File: config.mk
export PLATFORM = ihp-sg13g2
export DESIGN_NAME = spi_slave_rx_flat
export DESIGN_NICKNAME = d
export VERILOG_FILES = /design/src/rtl/spi_pkg.sv /design/src/rtl/spi_slave_rx_if.sv /design/src/rtl/sync_fifo.sv /design/src/rtl/spi_slave_rx.sv /design/src/flat_wrapper.sv
export SDC_FILE = /design/constraint.sdc
export NUM_CORES = 1
export LEC_CHECK = 0
export BUFFER_PORTS_ARGS = -buffer_cell sg13g2_buf_2
export CAP_MARGIN = 20
export CORE_ASPECT_RATIO = 2
export CORE_MARGIN = 20
export CORE_UTILIZATION = 40
export DETAILED_ROUTE_END_ITERATION = 12
export GPL_TIMING_DRIVEN = 0
export PLACE_DENSITY = 0.59
export SLEW_MARGIN = 5
export SYNTH_ARGS = -nofsm -noshare
export SYNTH_HDL_FRONTEND = slang
export SYNTH_SLANG_ARGS = --single-unit
export TNS_END_PERCENT = 100
File: constraint.sdc
create_clock -name ACLK -period 1.25 [get_ports ACLK]
set_input_delay 0.125 -clock ACLK [delete_from_list [all_inputs] [get_ports ACLK]]
set_output_delay 0.125 -clock ACLK [all_outputs]
set_load 0.02 [all_outputs]
File: src/rtl/spi_pkg.sv
// Shared SPI constants and the slave FSM state encoding.
// Also intended for use by the master side of the bridge.
package spi_pkg;

    localparam int unsigned SPI_DATA_W    = 32;
    localparam logic [31:0] SPI_IDLE_RESP = 32'h0000_0000;

    typedef enum logic [1:0] {
        IDLE  = 2'd0,
        SHIFT = 2'd1,
        PUSH  = 2'd2,
        WAIT  = 2'd3
    } spi_state_e;

endpackage

File: src/rtl/spi_slave_rx_if.sv
// SPI pins plus the host-side receive/response signals of the SPI slave endpoint.
interface spi_slave_rx_if #(
    parameter int unsigned DATA_W = spi_pkg::SPI_DATA_W,
    parameter int unsigned SS_W   = 2
);
    logic [SS_W-1:0]   SS;
    logic              SCLK;
    logic              MOSI;
    logic              MISO;
    logic [DATA_W-1:0] rx_data;
    logic              rx_valid;
    logic              rx_ready;
    logic [DATA_W-1:0] tx_data;
    logic              tx_load;
    logic              busy;
    logic              frame_err;
    logic              overflow;
    logic              ovf_clr;

    modport slave (
        input  SS, SCLK, MOSI, rx_ready, tx_data, tx_load, ovf_clr,
        output MISO, rx_data, rx_valid, busy, frame_err, overflow
    );

    modport master (
        output SS, SCLK, MOSI, rx_ready, tx_data, tx_load, ovf_clr,
        input  MISO, rx_data, rx_valid, busy, frame_err, overflow
    );
endinterface

File: src/rtl/sync_fifo.sv
// First-word fall-through FIFO with an occupancy counter.
// A pop in the same cycle frees the slot for a push to a full FIFO.
module sync_fifo #(
    parameter int unsigned W     = 32,
    parameter int unsigned DEPTH = 4
) (
    input  logic         clk,
    input  logic         rst,
    input  logic         wr_en_i,
    input  logic [W-1:0] wr_data_i,
    input  logic         rd_en_i,
    output logic [W-1:0] rd_data_o,
    output logic         empty_o,
    output logic         full_o
);
    localparam int unsigned AW    = $clog2(DEPTH);
    localparam int unsigned CNT_W = AW + 1;

    logic [W-1:0]     mem_q [DEPTH];
    logic [AW-1:0]    wr_ptr_q, wr_ptr_d;
    logic [AW-1:0]    rd_ptr_q, rd_ptr_d;
    logic [CNT_W-1:0] count_q, count_d;
    logic             do_push_c;
    logic             do_pop_c;

    assign empty_o   = (count_q == '0);
    assign full_o    = (count_q == CNT_W'(DEPTH));
    assign rd_data_o = mem_q[rd_ptr_q];

    always_comb begin
        do_pop_c  = rd_en_i & ~empty_o;
        do_push_c = wr_en_i & (~full_o | do_pop_c);
        wr_ptr_d  = wr_ptr_q;
        rd_ptr_d  = rd_ptr_q;
        count_d   = count_q;
        if (do_push_c) wr_ptr_d = wr_ptr_q + AW'(1);
        if (do_pop_c)  rd_ptr_d = rd_ptr_q + AW'(1);
        case ({do_push_c, do_pop_c})
            2'b10:   count_d = count_q + CNT_W'(1);
            2'b01:   count_d = count_q - CNT_W'(1);
            default: count_d = count_q;
        endcase
    end

    always_ff @(posedge clk) begin
        if (rst) begin
            wr_ptr_q <= '0;
            rd_ptr_q <= '0;
            count_q  <= '0;
        end else begin
            wr_ptr_q <= wr_ptr_d;
            rd_ptr_q <= rd_ptr_d;
            count_q  <= count_d;
        end
    end

    // Storage needs no reset; occupancy gates every read.
    always_ff @(posedge clk) begin
        if (do_push_c) mem_q[wr_ptr_q] <= wr_data_i;
    end
endmodule

File: src/rtl/spi_slave_rx.sv
// SPI mode-0 slave: oversamples SS/SCLK/MOSI in ACLK, deserialises MSB-first
// frames into a receive FIFO and shifts a host-loaded response out on MISO.
module spi_slave_rx
    import spi_pkg::*;
#(
    parameter int unsigned       DATA_W     = SPI_DATA_W,
    parameter int unsigned       SS_INDEX   = 0,
    parameter int unsigned       SS_W       = 2,
    parameter int unsigned       FIFO_DEPTH = 4,
    parameter logic [DATA_W-1:0] IDLE_RESP  = DATA_W'(SPI_IDLE_RESP)
) (
    input logic            ACLK,
    input logic            ARESET,
    spi_slave_rx_if.slave  bus
);
    localparam int unsigned CNT_W = $clog2(DATA_W + 1);

    spi_state_e state_q, state_d;

    logic              ss_meta_q, ss_sync_q, ss_prev_q;
    logic              sclk_meta_q, sclk_sync_q, sclk_prev_q;
    logic              mosi_meta_q, mosi_sync_q;
    logic              ss_fall_c, ss_rise_c, sclk_rise_c, sclk_fall_c;

    logic [DATA_W-1:0] shift_in_q, shift_in_d;
    logic [DATA_W-1:0] shift_out_q, shift_out_d;
    logic [CNT_W-1:0]  bit_cnt_q, bit_cnt_d;
    logic              miso_q, miso_d;
    logic              frame_err_q, frame_err_d;
    logic              overflow_q, overflow_d;
    logic              busy_q, busy_d;
    logic [DATA_W-1:0] pend_q, pend_d;
    logic              pend_vld_q, pend_vld_d;
    logic [DATA_W-1:0] resp_c;

    logic              push_c;
    logic              pop_c;
    logic              ovf_set_c;
    logic              fifo_empty;
    logic              fifo_full;
    logic [DATA_W-1:0] fifo_rd_data;
    logic              unused_ss;

    assign unused_ss = ^bus.SS;

    // Synchronisers reset to "selected" so an SS held low across reset
    // cannot masquerade as a fresh falling edge.
    always_ff @(posedge ACLK) begin
        if (ARESET) begin
            ss_meta_q   <= 1'b0;
            ss_sync_q   <= 1'b0;
            ss_prev_q   <= 1'b0;
            sclk_meta_q <= 1'b0;
            sclk_sync_q <= 1'b0;
            sclk_prev_q <= 1'b0;
            mosi_meta_q <= 1'b0;
            mosi_sync_q <= 1'b0;
        end else begin
            ss_meta_q   <= bus.SS[SS_INDEX];
            ss_sync_q   <= ss_meta_q;
            ss_prev_q   <= ss_sync_q;
            sclk_meta_q <= bus.SCLK;
            sclk_sync_q <= sclk_meta_q;
            sclk_prev_q <= sclk_sync_q;
            mosi_meta_q <= bus.MOSI;
            mosi_sync_q <= mosi_meta_q;
        end
    end

    assign ss_fall_c   =  ss_prev_q   & ~ss_sync_q;
    assign ss_rise_c   = ~ss_prev_q   &  ss_sync_q;
    assign sclk_rise_c = ~sclk_prev_q &  sclk_sync_q;
    assign sclk_fall_c =  sclk_prev_q & ~sclk_sync_q;
    assign resp_c      = pend_vld_q ? pend_q : IDLE_RESP;

    always_ff @(posedge ACLK) begin
        if (ARESET) state_q <= IDLE;
        else        state_q <= state_d;
    end

    always_comb begin
        state_d = state_q;
        case (state_q)
            IDLE:  if (ss_fall_c) state_d = SHIFT;
            SHIFT: begin
                if (ss_rise_c) begin
                    state_d = IDLE;
                end else if (sclk_rise_c && bit_cnt_q == CNT_W'(DATA_W - 1)) begin
                    state_d = PUSH;
                end
            end
            PUSH:  state_d = WAIT;
            // Level test so a deselect that lands during PUSH is not missed.
            WAIT:  if (ss_sync_q) state_d = IDLE;
            default: state_d = IDLE;
        endcase
    end

    always_comb begin
        shift_in_d  = shift_in_q;
        shift_out_d = shift_out_q;
        bit_cnt_d   = bit_cnt_q;
        miso_d      = miso_q;
        frame_err_d = 1'b0;
        push_c      = 1'b0;
        pend_d      = pend_q;
        pend_vld_d  = pend_vld_q;
        case (state_q)
            IDLE: begin
                miso_d = 1'b0;
                if (ss_fall_c) begin
                    shift_in_d  = '0;
                    shift_out_d = resp_c;
                    miso_d      = resp_c[DATA_W-1];
                    bit_cnt_d   = '0;
                    pend_vld_d  = 1'b0;
                end
            end
            SHIFT: begin
                if (ss_rise_c) begin
                    frame_err_d = 1'b1;
                    miso_d      = 1'b0;
                    bit_cnt_d   = '0;
                end else if (sclk_rise_c) begin
                    shift_in_d = {shift_in_q[DATA_W-2:0], mosi_sync_q};
                    bit_cnt_d  = bit_cnt_q + CNT_W'(1);
                end else if (sclk_fall_c && bit_cnt_q < CNT_W'(DATA_W)) begin
                    shift_out_d = shift_out_q << 1;
                    miso_d      = shift_out_q[DATA_W-2];
                end
            end
            PUSH: push_c = 1'b1;
            WAIT: if (ss_sync_q) miso_d = 1'b0;
            default: miso_d = 1'b0;
        endcase
        // A load always targets the next frame, never the one in flight.
        if (bus.tx_load) begin
            pend_d     = bus.tx_data;
            pend_vld_d = 1'b1;
        end
        pop_c      = bus.rx_ready & ~fifo_empty;
        ovf_set_c  = push_c & fifo_full & ~pop_c;
        overflow_d = ovf_set_c ? 1'b1 : (bus.ovf_clr ? 1'b0 : overflow_q);
        busy_d     = (state_d != IDLE);
    end

    always_ff @(posedge ACLK) begin
        if (ARESET) begin
            shift_in_q  <= '0;
            shift_out_q <= '0;
            bit_cnt_q   <= '0;
            miso_q      <= 1'b0;
            frame_err_q <= 1'b0;
            overflow_q  <= 1'b0;
            busy_q      <= 1'b0;
            pend_q      <= IDLE_RESP;
            pend_vld_q  <= 1'b0;
        end else begin
            shift_in_q  <= shift_in_d;
            shift_out_q <= shift_out_d;
            bit_cnt_q   <= bit_cnt_d;
            miso_q      <= miso_d;
            frame_err_q <= frame_err_d;
            overflow_q  <= overflow_d;
            busy_q      <= busy_d;
            pend_q      <= pend_d;
            pend_vld_q  <= pend_vld_d;
        end
    end

    sync_fifo #(
        .W     (DATA_W),
        .DEPTH (FIFO_DEPTH)
    ) u_rx_fifo (
        .clk       (ACLK),
        .rst       (ARESET),
        .wr_en_i   (push_c),
        .wr_data_i (shift_in_q),
        .rd_en_i   (bus.rx_ready),
        .rd_data_o (fifo_rd_data),
        .empty_o   (fifo_empty),
        .full_o    (fifo_full)
    );

    assign bus.MISO      = miso_q;
    assign bus.rx_data   = fifo_rd_data;
    assign bus.rx_valid  = ~fifo_empty;
    assign bus.busy      = busy_q;
    assign bus.frame_err = frame_err_q;
    assign bus.overflow  = overflow_q;
endmodule

File: src/flat_wrapper.sv
// flat-port wrapper written by rule: the top's interface ports become plain ports
module spi_slave_rx_flat import spi_pkg::*;
#(
    parameter int unsigned       DATA_W     = SPI_DATA_W,
    parameter int unsigned       SS_INDEX   = 0,
    parameter int unsigned       SS_W       = 2,
    parameter int unsigned       FIFO_DEPTH = 4,
    parameter logic [DATA_W-1:0] IDLE_RESP  = DATA_W'(SPI_IDLE_RESP)
)
  (ACLK, ARESET, bus_SS, bus_SCLK, bus_MOSI, bus_rx_ready, bus_tx_data, bus_tx_load, bus_ovf_clr, bus_MISO, bus_rx_data, bus_rx_valid, bus_busy, bus_frame_err, bus_overflow);
  spi_slave_rx_if #(.DATA_W(DATA_W), .SS_W(SS_W)) bus_i ();
  input logic ACLK;
  input logic ARESET;
  input wire logic [$bits(bus_i.SS)-1:0] bus_SS;
  input wire logic [$bits(bus_i.SCLK)-1:0] bus_SCLK;
  input wire logic [$bits(bus_i.MOSI)-1:0] bus_MOSI;
  input wire logic [$bits(bus_i.rx_ready)-1:0] bus_rx_ready;
  input wire logic [$bits(bus_i.tx_data)-1:0] bus_tx_data;
  input wire logic [$bits(bus_i.tx_load)-1:0] bus_tx_load;
  input wire logic [$bits(bus_i.ovf_clr)-1:0] bus_ovf_clr;
  output wire logic [$bits(bus_i.MISO)-1:0] bus_MISO;
  output wire logic [$bits(bus_i.rx_data)-1:0] bus_rx_data;
  output wire logic [$bits(bus_i.rx_valid)-1:0] bus_rx_valid;
  output wire logic [$bits(bus_i.busy)-1:0] bus_busy;
  output wire logic [$bits(bus_i.frame_err)-1:0] bus_frame_err;
  output wire logic [$bits(bus_i.overflow)-1:0] bus_overflow;
  assign bus_i.SS = bus_SS;
  assign bus_i.SCLK = bus_SCLK;
  assign bus_i.MOSI = bus_MOSI;
  assign bus_i.rx_ready = bus_rx_ready;
  assign bus_i.tx_data = bus_tx_data;
  assign bus_i.tx_load = bus_tx_load;
  assign bus_i.ovf_clr = bus_ovf_clr;
  assign bus_MISO = bus_i.MISO;
  assign bus_rx_data = bus_i.rx_data;
  assign bus_rx_valid = bus_i.rx_valid;
  assign bus_busy = bus_i.busy;
  assign bus_frame_err = bus_i.frame_err;
  assign bus_overflow = bus_i.overflow;
  spi_slave_rx #(.DATA_W(DATA_W), .SS_INDEX(SS_INDEX), .SS_W(SS_W), .FIFO_DEPTH(FIFO_DEPTH), .IDLE_RESP(IDLE_RESP)) u_core (.ACLK(ACLK), .ARESET(ARESET), .bus(bus_i));
endmodule
Word-level counts from Yosys, hierarchy flattened

Memories as Yosys holds them, arrays and structs flattened. A register that Yosys moved wholly into a read port is not among the register bits.
Index checks and enable logic that the tools add are counted.

Bitwise operators: 17
Magnitude comparators: 1
Multiplexer cells: 37
Reductions and logical operators: 17
Add/subtract/negate cells: 5
Equality and inequality tests: 16

Operators with widths:

| operator                                           | number |
|---|---|
| two-way mux 32 bit                                 | 4 |
| two-way mux 31 bit                                 | 4 |
| one-hot mux 32 bit (2 select lines)                | 1 |
| one-hot mux 31 bit (2 select lines)                | 1 |
| two-way mux 6 bit                                  | 3 |
| two-way mux 1 bit                                  | 14 |
| two-way mux 2 bit                                  | 6 |
| one-hot mux 6 bit (2 select lines)                 | 1 |
| nonzero test 2 bit                                 | 6 |
| bitwise AND 1 bit                                  | 8 |
| != test 2 x 1 -> 1 bit (second input constant)     | 4 |
| inverter 1 bit                                     | 8 |
| one-hot mux 2 bit (4 select lines)                 | 1 |
| AND reduction 4 bit                                | 2 |
| adder 6 x 1 -> 6 bit (second input constant)       | 1 |
| == test 2 bit (second input constant)              | 3 |
| == test 6 x 5 -> 1 bit (second input constant)     | 1 |
| less-than comparator 6 bit (second input constant) | 1 |
| != test 3 x 1 -> 1 bit (second input constant)     | 2 |
| one-hot mux 3 bit (2 select lines)                 | 1 |
| AND reduction 5 bit                                | 1 |
| adder 2 x 1 -> 2 bit (second input constant)       | 2 |
| == test 2 x 1 -> 1 bit (second input constant)     | 2 |
| != test 2 bit (second input constant)              | 2 |
| other kinds (13)                                   | 14 |

Bits in registers: 123
Word-level logic and storage cells: 115
Memories kept: 1
Bits of input ports: 41
Memory bits (writable): 128

Memory list:

| name                   | depth | bits a word | read ports | clocked after Yosys merged registers in | wr ports | RTL line        | source |
|---|---|---|---|---|---|---|---|
| u_core.u_rx_fifo.mem_q | 4     | 32          | 1          | 1                                       | 1        | sync_fifo.sv:19 | `logic [W-1:0] mem_q [DEPTH];` |

Logic depth before layout (Yosys ltp)

Gate-level depths: netlist (run 1).

Depth after elaboration: 7
Gate-level depth with buffers: 9
Mapped depth without buffers: 5

Cells and area by module

Synthesis (run 1) repeated with hierarchy kept, for this count alone.

Cell total of the unflattened synthesis: 953
Area, all modules: 21,765.5 um^2

By module, submodules not included:

| module       | area an instance (um^2) | cells each | times used |
|---|---|---|---|
| sync_fifo    | 11,156.7                | 369        | 1 |
| spi_slave_rx | 10,608.7                | 584        | 1 |

Worst setup path after synthesis (run 1)

Ideal clock, no wire load.

Path type: register to register
From: register u_core.state_q[0]
To: memory u_core.u_rx_fifo.mem_q[0][10]
Required time: 1,128 ps
Setup slack: -8 ps
Arrival time: 1,136 ps
Buffers on the path: 3
Stages on the path, launching flop included: 9
Cells stage by stage: dfrbpq_1 buf_16 nand2b_2 buf_8 a21oi_2 inv_2 nor3_2 buf_8 mux2_1

Cells in the longest elaborated chain, start to end: 5

RTL lines:

| element                                 | RTL line            | source |
|---|---|---|
| start: declaration                      | spi_slave_rx.sv:18  | `spi_state_e state_q, state_d;` |
| start signal: assignment                | spi_slave_rx.sv:78  | `else state_q <= state_d;` |
| == test 2 bit                           | spi_slave_rx.sv:108 | `case (state_q)` |
| two-way mux 1 bit                       | spi_slave_rx.sv:108 |  |
| bitwise AND 1 bit                       | sync_fifo.sv:32     | `do_push_c = wr_en_i & (~full_o \| do_pop_c);` |
| two-way mux 1 bit                       | sync_fifo.sv:59     | `if (do_push_c) mem_q[wr_ptr_q] <= wr_data_i;` |
| two-way mux 1 bit (implied by the code) | sync_fifo.sv:59     |  |
| end: declaration                        | sync_fifo.sv:19     |  |

Every way passes these cells.

Worst setup path after layout (run 1)

From: register u_core.state_q[0]
To: register u_core.shift_out_q[12]

Cells in the longest elaborated chain, start to end: 3
Elaborated cells between the ends (all ways): 9
Those cells by class: 5 x eq/ne; 1 x mux; 3 x reduce/logical

RTL lines:

| element                                                   | RTL line            | source |
|---|---|---|
| == test 2 x 1 -> 1 bit or zero test 2 bit (tied branches) | spi_slave_rx.sv:108 |  |
| != test 2 bit (no line) (tied with other cells)           | -                   |  |
| AND reduction 5 bit (no line)                             | -                   |  |
| end signal: assignment                                    | spi_slave_rx.sv:160 | `shift_out_q <= shift_out_d;` |
| end: declaration                                          | spi_slave_rx.sv:26  | `logic [DATA_W-1:0] shift_out_q, shift_out_d;` |

Parallel ways exist; a longest one is shown, timed or not.
A chain may end at the register's enable or synchronous reset.

==> metrics.md, run 1 <==
| Metric | Value |
|---|---|
| DRC viols | `0` |
| Final setup vio count | `171` |
| Synthesized cell area | `0.0210 sq mm` |
| Synthesis Warnings | `1` |
| CTS max path bufs | `3` |
| Final Util | `0.564` |
| Avg Inst Size Synth | `21.1 sq um` |
| Top_reg_cell synth | `dfrbpq_1` |
| Crit-path max cell delay | `0.20 ns` |
| # IOs | `78` |
| Vias in the first global route | `8603` |
| Synthesized flop and latch total | `253` |
| Port bufs | `73` |
| Core Footprint | `0.0520 sq mm` |
| Total power | `19.5 mW` |
| CP arrival | `1.48 ns` |
| Largest cells by area after synthesis | `dfrbpq_1 (59%), mux2_1 (11%), mux4_1 (5.8%), nor2_1 (3.8%), buf_1 (2.9%)` |
| TritonCTS clock tree | `built` |
| Hold Path Class | `input pin to flip-flop` |
| Worst setup SP type | `flip-flop` |
| Mux contribution to synthesized area | `0.170` |
| Final Worst Setup Slack | `-0.104 ns` |
| Unique cell type count in the Yosys netlist | `34` |
| Antenna violations before repair | `0` |
| Fraction of layout cells with a size suffix above 1 | `0.181` |
| Status | `finished, violations left` |
| Most common cell on crit path | `buf_8` |
| Worst Setup End Kind | `flip-flop` |
| Detailed Routing Iterations Pass 1 | `4` |
| CTS sink cnt | `253` |
| Via Count | `8492` |
| Fill count | `2614` |
| Fin area | `0.0293 sq mm` |
| Commonest cells after routing, fill and taps aside | `tiehi (253), dfrbpq_1 (249), mux2_1 (130)` |
| Largest family of logic cells by synthesized area | `multiplexers` |
| Slew margin rel. | `0.886` |
| Initial drt markers | `465` |
| Top-area cell type share of the netlist area | `0.590` |
| Root Buffer | `buf_16` |
| Peak VDD IR | `0.00653 V` |
| Final count of hold timing violations | `0` |
| Commonest non-fill, non-tap cell in the layout | `tiehi` |
| Clock buffer count from CTS | `41` |
| Max-fanout violation count | `0` |
| Worst-Skew Late Latency | `0.27 ns` |
| Worst slew pin tran | `0.286 ns` |
| Vert. Die Dim | `364 um` |
| Sequential share of the synthesized area | `0.590` |
| WL final | `43.0 mm` |
| Fin Clk Skew | `0.00855 ns` |
| Area Growth Syn to Fin | `39.6%` |
| Routed len/inst | `28.5 um` |
| Placed cell areas | `0.0240 sq mm` |
| WP data required | `1.38 ns` |
| Power Density | `666 mW/mm^2` |
| Width of the die | `202 um` |
| Antenna viol nets, final | `0` |
| Cell Rows | `85` |
| Compound-Gate Fraction of Synth Area | `0.0582` |
| Final net count | `1549` |
| RSZ-0062 raised after global routing | `yes` |
| P_leak | `1670 nW` |
| Fmax | `0.738 GHz` |
| Violated checks | `setup timing` |
| Cells after Synth | `994` |
| DR vias/cell | `5.64` |
| Post-synthesis simple-gate area fraction | `0.118` |
| Total gr overflow | `0` |
| Critical Path, Cell by Cell | `buf_8 -> buf_2 -> inv_4 -> or4_1 -> a221oi_1 -> buf_4 -> buf_8 -> buf_16 -> nor2_1 -> nor3_1` |
| Max-cap violations | `0` |
| HPWL reported at the end of detailed placement | `31.4 mm` |
| Post-synthesis xor/xnor area fraction | `0.00276` |
| Die ar. | `0.0735 sq mm` |
| Leading area contributor after synthesis | `dfrbpq_1` |
| CP max-delay cell | `dfrbpq_2` |
| Crit-path max FO | `8` |
| Largest net degree at the start of global routing | `9` |
| Gr usage total | `0.0775` |
| Clock-pin slew on the worst setup and hold paths | `0.03 ns` |
| Num tapcells | `0` |
| First-pass GRT wire length | `63.7 mm` |
| Worst Setup Path Type | `flip-flop to flip-flop` |
| Max-slew violations | `0` |
| GPL Wtd Cong | `0.510` |
| Min Clock Period, post-route | `1.35 ns` |
| WHS | `0.0425 ns` |
| Tcrit/Tclk final | `1.08` |
| H-tree levels | `3` |
| N_diodes | `0` |
| Starting Density | `0.404` |
## where the power goes
group	internal (mW)	switching [mW]
Clock	4.83	2.45
Combinational	0.423	0.459
Sequential	11.3	0.0802
## cell families after synthesis
logic type      Yosys count
simple gates            297
compound gates          127
mux                     162
xor+xnor                  4
other cells               1
buf+inv                 150
flops                   253
## cell type report
type                       count  area [sq um]  area share
multi-input combinational    590          7490       0.256
inverter                      40           225     0.00767
buffer                       100          1590      0.0544
sequential                   253         12400       0.423
clock buffer                  42          1880      0.0642
timing repair buffer         229          3890       0.133
tie                          253          1840      0.0626
## Yosys cell counts, drive strengths merged (3+ instances only)
cell type  instances
mux4              32
a22oi             33
nand2             40
dfrbpq           253
nand4              3
nor3              39
nand2b            41
mux2             130
a21oi             50
buf              110
nand3             35
nand3b             4
inv               40
nor2b             15
o21ai             43
nor2             109
## state kept, by name (all words and copies together), names as in the netlist, 2 cells and up, named ones only
name                       cells
u_core.u_rx_fifo.mem_q       128
u_core.pend_q                 32
u_core.shift_in_q             32
u_core.shift_out_q            31
u_core.bit_cnt_q               6
u_core.u_rx_fifo.count_q       3
u_core.state_q                 2
u_core.u_rx_fifo.rd_ptr_q      2
u_core.u_rx_fifo.wr_ptr_q      2
## worst max-delay path, delay by kind of cell (launching register included)
family / cells / cell delay (ns)
buffers and inverters: 6 / 0.53
AOI/OAI and AO/OA: 1 / 0.18
and+or+nand+nor: 3 / 0.31
DFF: 1 / 0.20
## final timing paths
check / from / end / slack [ns] / depth (start not counted)
worst max-delay path: u_core.state_q[0] / u_core.shift_out_q[12] / -0.10 / 10
worst max register to register: u_core.state_q[0] / u_core.shift_out_q[12] / -0.10 / 10
worst min-delay path: bus_tx_data[24] / u_core.pend_q[24] / 0.04 / 3
worst min register to register: u_core.sclk_meta_q / u_core.sclk_sync_q / 0.25 / 1
## routing by layer
metal	routed length, um	up-vias	global-route usage	share of wire
Metal1	-	4439	-	-
Metal2	27300	3871	0.235	0.64
Metal3	14400	182	0.0924	0.33
Metal4	1290	0	0.000421	0.030
Metal5	0	-	0	0
## per-stage QoR
stage,setup TNS [ns],instances,worst slack [ns]
floorplan,0,1246,0.00687
global placement,-18.86,1319,-0.214
detailed placement,-121.17,1383,-0.823
CTS,-12.19,1490,-0.124
global route,-24.71,1507,-0.192
finish,-8.81,1507,-0.104
## repair_timing
item	4_1_cts	5_1_grt
gates resized for setup	233	76
hold buffers	11	4
pin swaps	19	42
setup buffers	68	22
hold endpoints to repair	11	4
setup endpoints to repair	235	220
(Power assumes the default switching activity.)
==> inputs of run 2 (changes only) <==
Settings changed: CORE_ASPECT_RATIO 2 to default.
==> run 2 against run 1 <==
The flow still finishes with violations (setup timing). Global-route usage is 0.68 points lower. Critical path depth grew 1. Highest routed layer unchanged. Non-clock buffer count up 11.
==> metrics.md, run 2 (synthesized netlist as in run 1, its figures left out) <==
| Metric | Value |
|---|---|
| Layout Cells excl Fill | `1518` |
| Power Density | `649 mW/mm^2` |
| Vias in the first global route | `8631` |
| H-tree levels | `3` |
| DRC viols | `0` |
| Max-fanout violation count | `0` |
| Max-cap violations | `0` |
| Total gr overflow | `0` |
| Final Worst Setup Slack | `-0.0498 ns` |
| Commonest cells after routing, fill and taps aside | `tiehi (253), dfrbpq_1 (249), mux2_1 (130)` |
| Reg with most FFs | `u_core.u_rx_fifo.mem_q` |
| Detailed Routing Iterations Pass 1 | `4` |
| Final net count | `1560` |
| Fill count | `2556` |
| # IOs | `78` |
| WP data required | `1.41 ns` |
| Antenna violations before repair | `0` |
| Cell Rows | `59` |
| Status | `finished, violations left` |
| Largest regs | `u_core.u_rx_fifo.mem_q x128, u_core.pend_q x32, u_core.shift_in_q x32` |
| Worst Setup End Kind | `flip-flop` |
| Area Growth Syn to Fin | `38.3%` |
| Peak VDD IR | `0.0172 V` |
| Crit-path max FO | `5` |
| Initial drt markers | `266` |
| Setup TNS | `-0.188 ns` |
| HPWL reported at the end of detailed placement | `27.7 mm` |
| Starting Density | `0.411` |
| Hold Path Class | `input pin to flip-flop` |
| RSZ-0062 raised after global routing | `yes` |
| Vert. Die Dim | `269 um` |
| Worst-Skew Late Latency | `0.30 ns` |
| CTS sink cnt | `253` |
| First-pass GRT wire length | `60.2 mm` |
| Most common cell on crit path | `buf_8` |
| GPL Wtd Cong | `0.488` |
| Max-slew violations | `0` |
| DP Cell Count | `1383` |
| Worst setup SP type | `flip-flop` |
| Max FFs per register | `128` |
| Worst Setup Path Type | `flip-flop to flip-flop` |
| Num tapcells | `0` |
| Width of the die | `269 um` |
| Fraction of layout cells with a size suffix above 1 | `0.175` |
| CTS max path bufs | `3` |
| Violated checks | `setup timing` |
| TritonCTS clock tree | `built` |
| WL final | `39.4 mm` |
| Clock-pin slew on the worst setup and hold paths | `0.03 ns` |
| P_leak | `1620 nW` |
| Fin Clk Skew | `0.0116 ns` |
| Worst slew pin tran | `0.270 ns` |
| Critical Path, Cell by Cell | `buf_8 -> nand2b_1 -> buf_2 -> buf_8 -> nor3_2 -> buf_2 -> buf_16 -> buf_16 -> buf_8 -> a22oi_1 -> nor2_2` |
| Clock buffer count from CTS | `41` |
| Root Buffer | `buf_8` |
| Port bufs | `73` |
| CP arrival | `1.46 ns` |
| Fmax | `0.769 GHz` |
| Routed len/inst | `25.9 um` |
| Min Clock Period, post-route | `1.30 ns` |
| Via Count | `8120` |
| Slew margin rel. | `0.892` |
| Core Footprint | `0.0511 sq mm` |
| Final setup vio count | `13` |
| Largest net degree at the start of global routing | `9` |
| DR vias/cell | `5.35` |
| Antenna viol nets, final | `0` |
| N_diodes | `0` |
| Crit-path max cell delay | `0.22 ns` |
| CP max-delay cell | `dfrbpq_2` |
| Die ar. | `0.0724 sq mm` |
| Tcrit/Tclk final | `1.04` |
| Gr usage total | `0.0707` |
| Pre-CTS WS | `-0.796 ns` |
| Final count of hold timing violations | `0` |
| Commonest non-fill, non-tap cell in the layout | `tiehi` |
## run 2: cell count changes in the layout (fill, tap and decap cells not counted), sizes merged
cell,previous run,this run
buf,356,351
dlygate4sd3,15,31
## run 2: worst max-delay path, delay by kind of cell (launching register included)
| kind | cells | cell delay, ns |
|---|---|---|
| compound gates | 1 | 0.10 |
| buf+inv | 7 | 0.60 |
| simple gates | 3 | 0.22 |
| flops | 1 | 0.22 |
## run 2: report_power, final
| group | total, mW | internal, mW | switching (mW) |
|---|---|---|---|
| logic | 0.856 | 0.423 | 0.433 |
| clock network | 6.65 | 4.30 | 2.35 |
| registers | 11.3 | 11.3 | 0.0788 |
## run 2: worst paths after layout
kind | slack, ns | start | cells past startpoint | end
max | -0.05 | u_core.state_q[0] | 11 | u_core.shift_in_q[22]
min | 0.03 | bus_tx_data[0] | 3 | u_core.pend_q[0]
max reg2reg | -0.05 | u_core.state_q[0] | 11 | u_core.shift_in_q[22]
min reg2reg | 0.25 | u_core.sclk_meta_q | 1 | u_core.sclk_sync_q
## run 2: layout make-up
type,instances,area (sq um),share of cell area
tie cells,253,1840,0.0632
repair buffers,238,3930,0.135
multi-input cells,590,7470,0.257
plain buffers,102,1500,0.0518
flip-flops and latches,253,12400,0.427
inverters,40,225,0.00775
clock buffers,42,1690,0.0581
## run 2: through the flow
| step | utilization | area, sq um | power, mW | hold WS, ns |
|---|---|---|---|---|
| final | 0.569 | 29000 | 18.9 | 0.0331 |
| after global routing | 0.569 | 29000 | 19.3 | 0.00454 |
| after CTS | 0.557 | 28400 | 18.9 | 0.00950 |
| after detailed placement | 0.469 | 24000 | 12.1 | 0.248 |
| after global placement | 0.460 | 23500 | 12.1 | 0.249 |
| after floorplan | - | 22800 | 11.9 | 0.215 |
## run 2: repair_timing
item,in CTS,in global routing
hold buffers,31,0
resized for setup,207,75
pin swaps,14,14
endpoints found under the hold margin,31,0
setup buffers,57,29
endpoints found under the setup margin,233,227
## run 2: per-layer routing
layer   global-route usage  wire length (um)  vias up
Metal1                   -                 -     4450
Metal2               0.173             21700     3602
Metal3               0.116             17300       68
Metal4                   0               394        0
Metal5                   0                 0        -
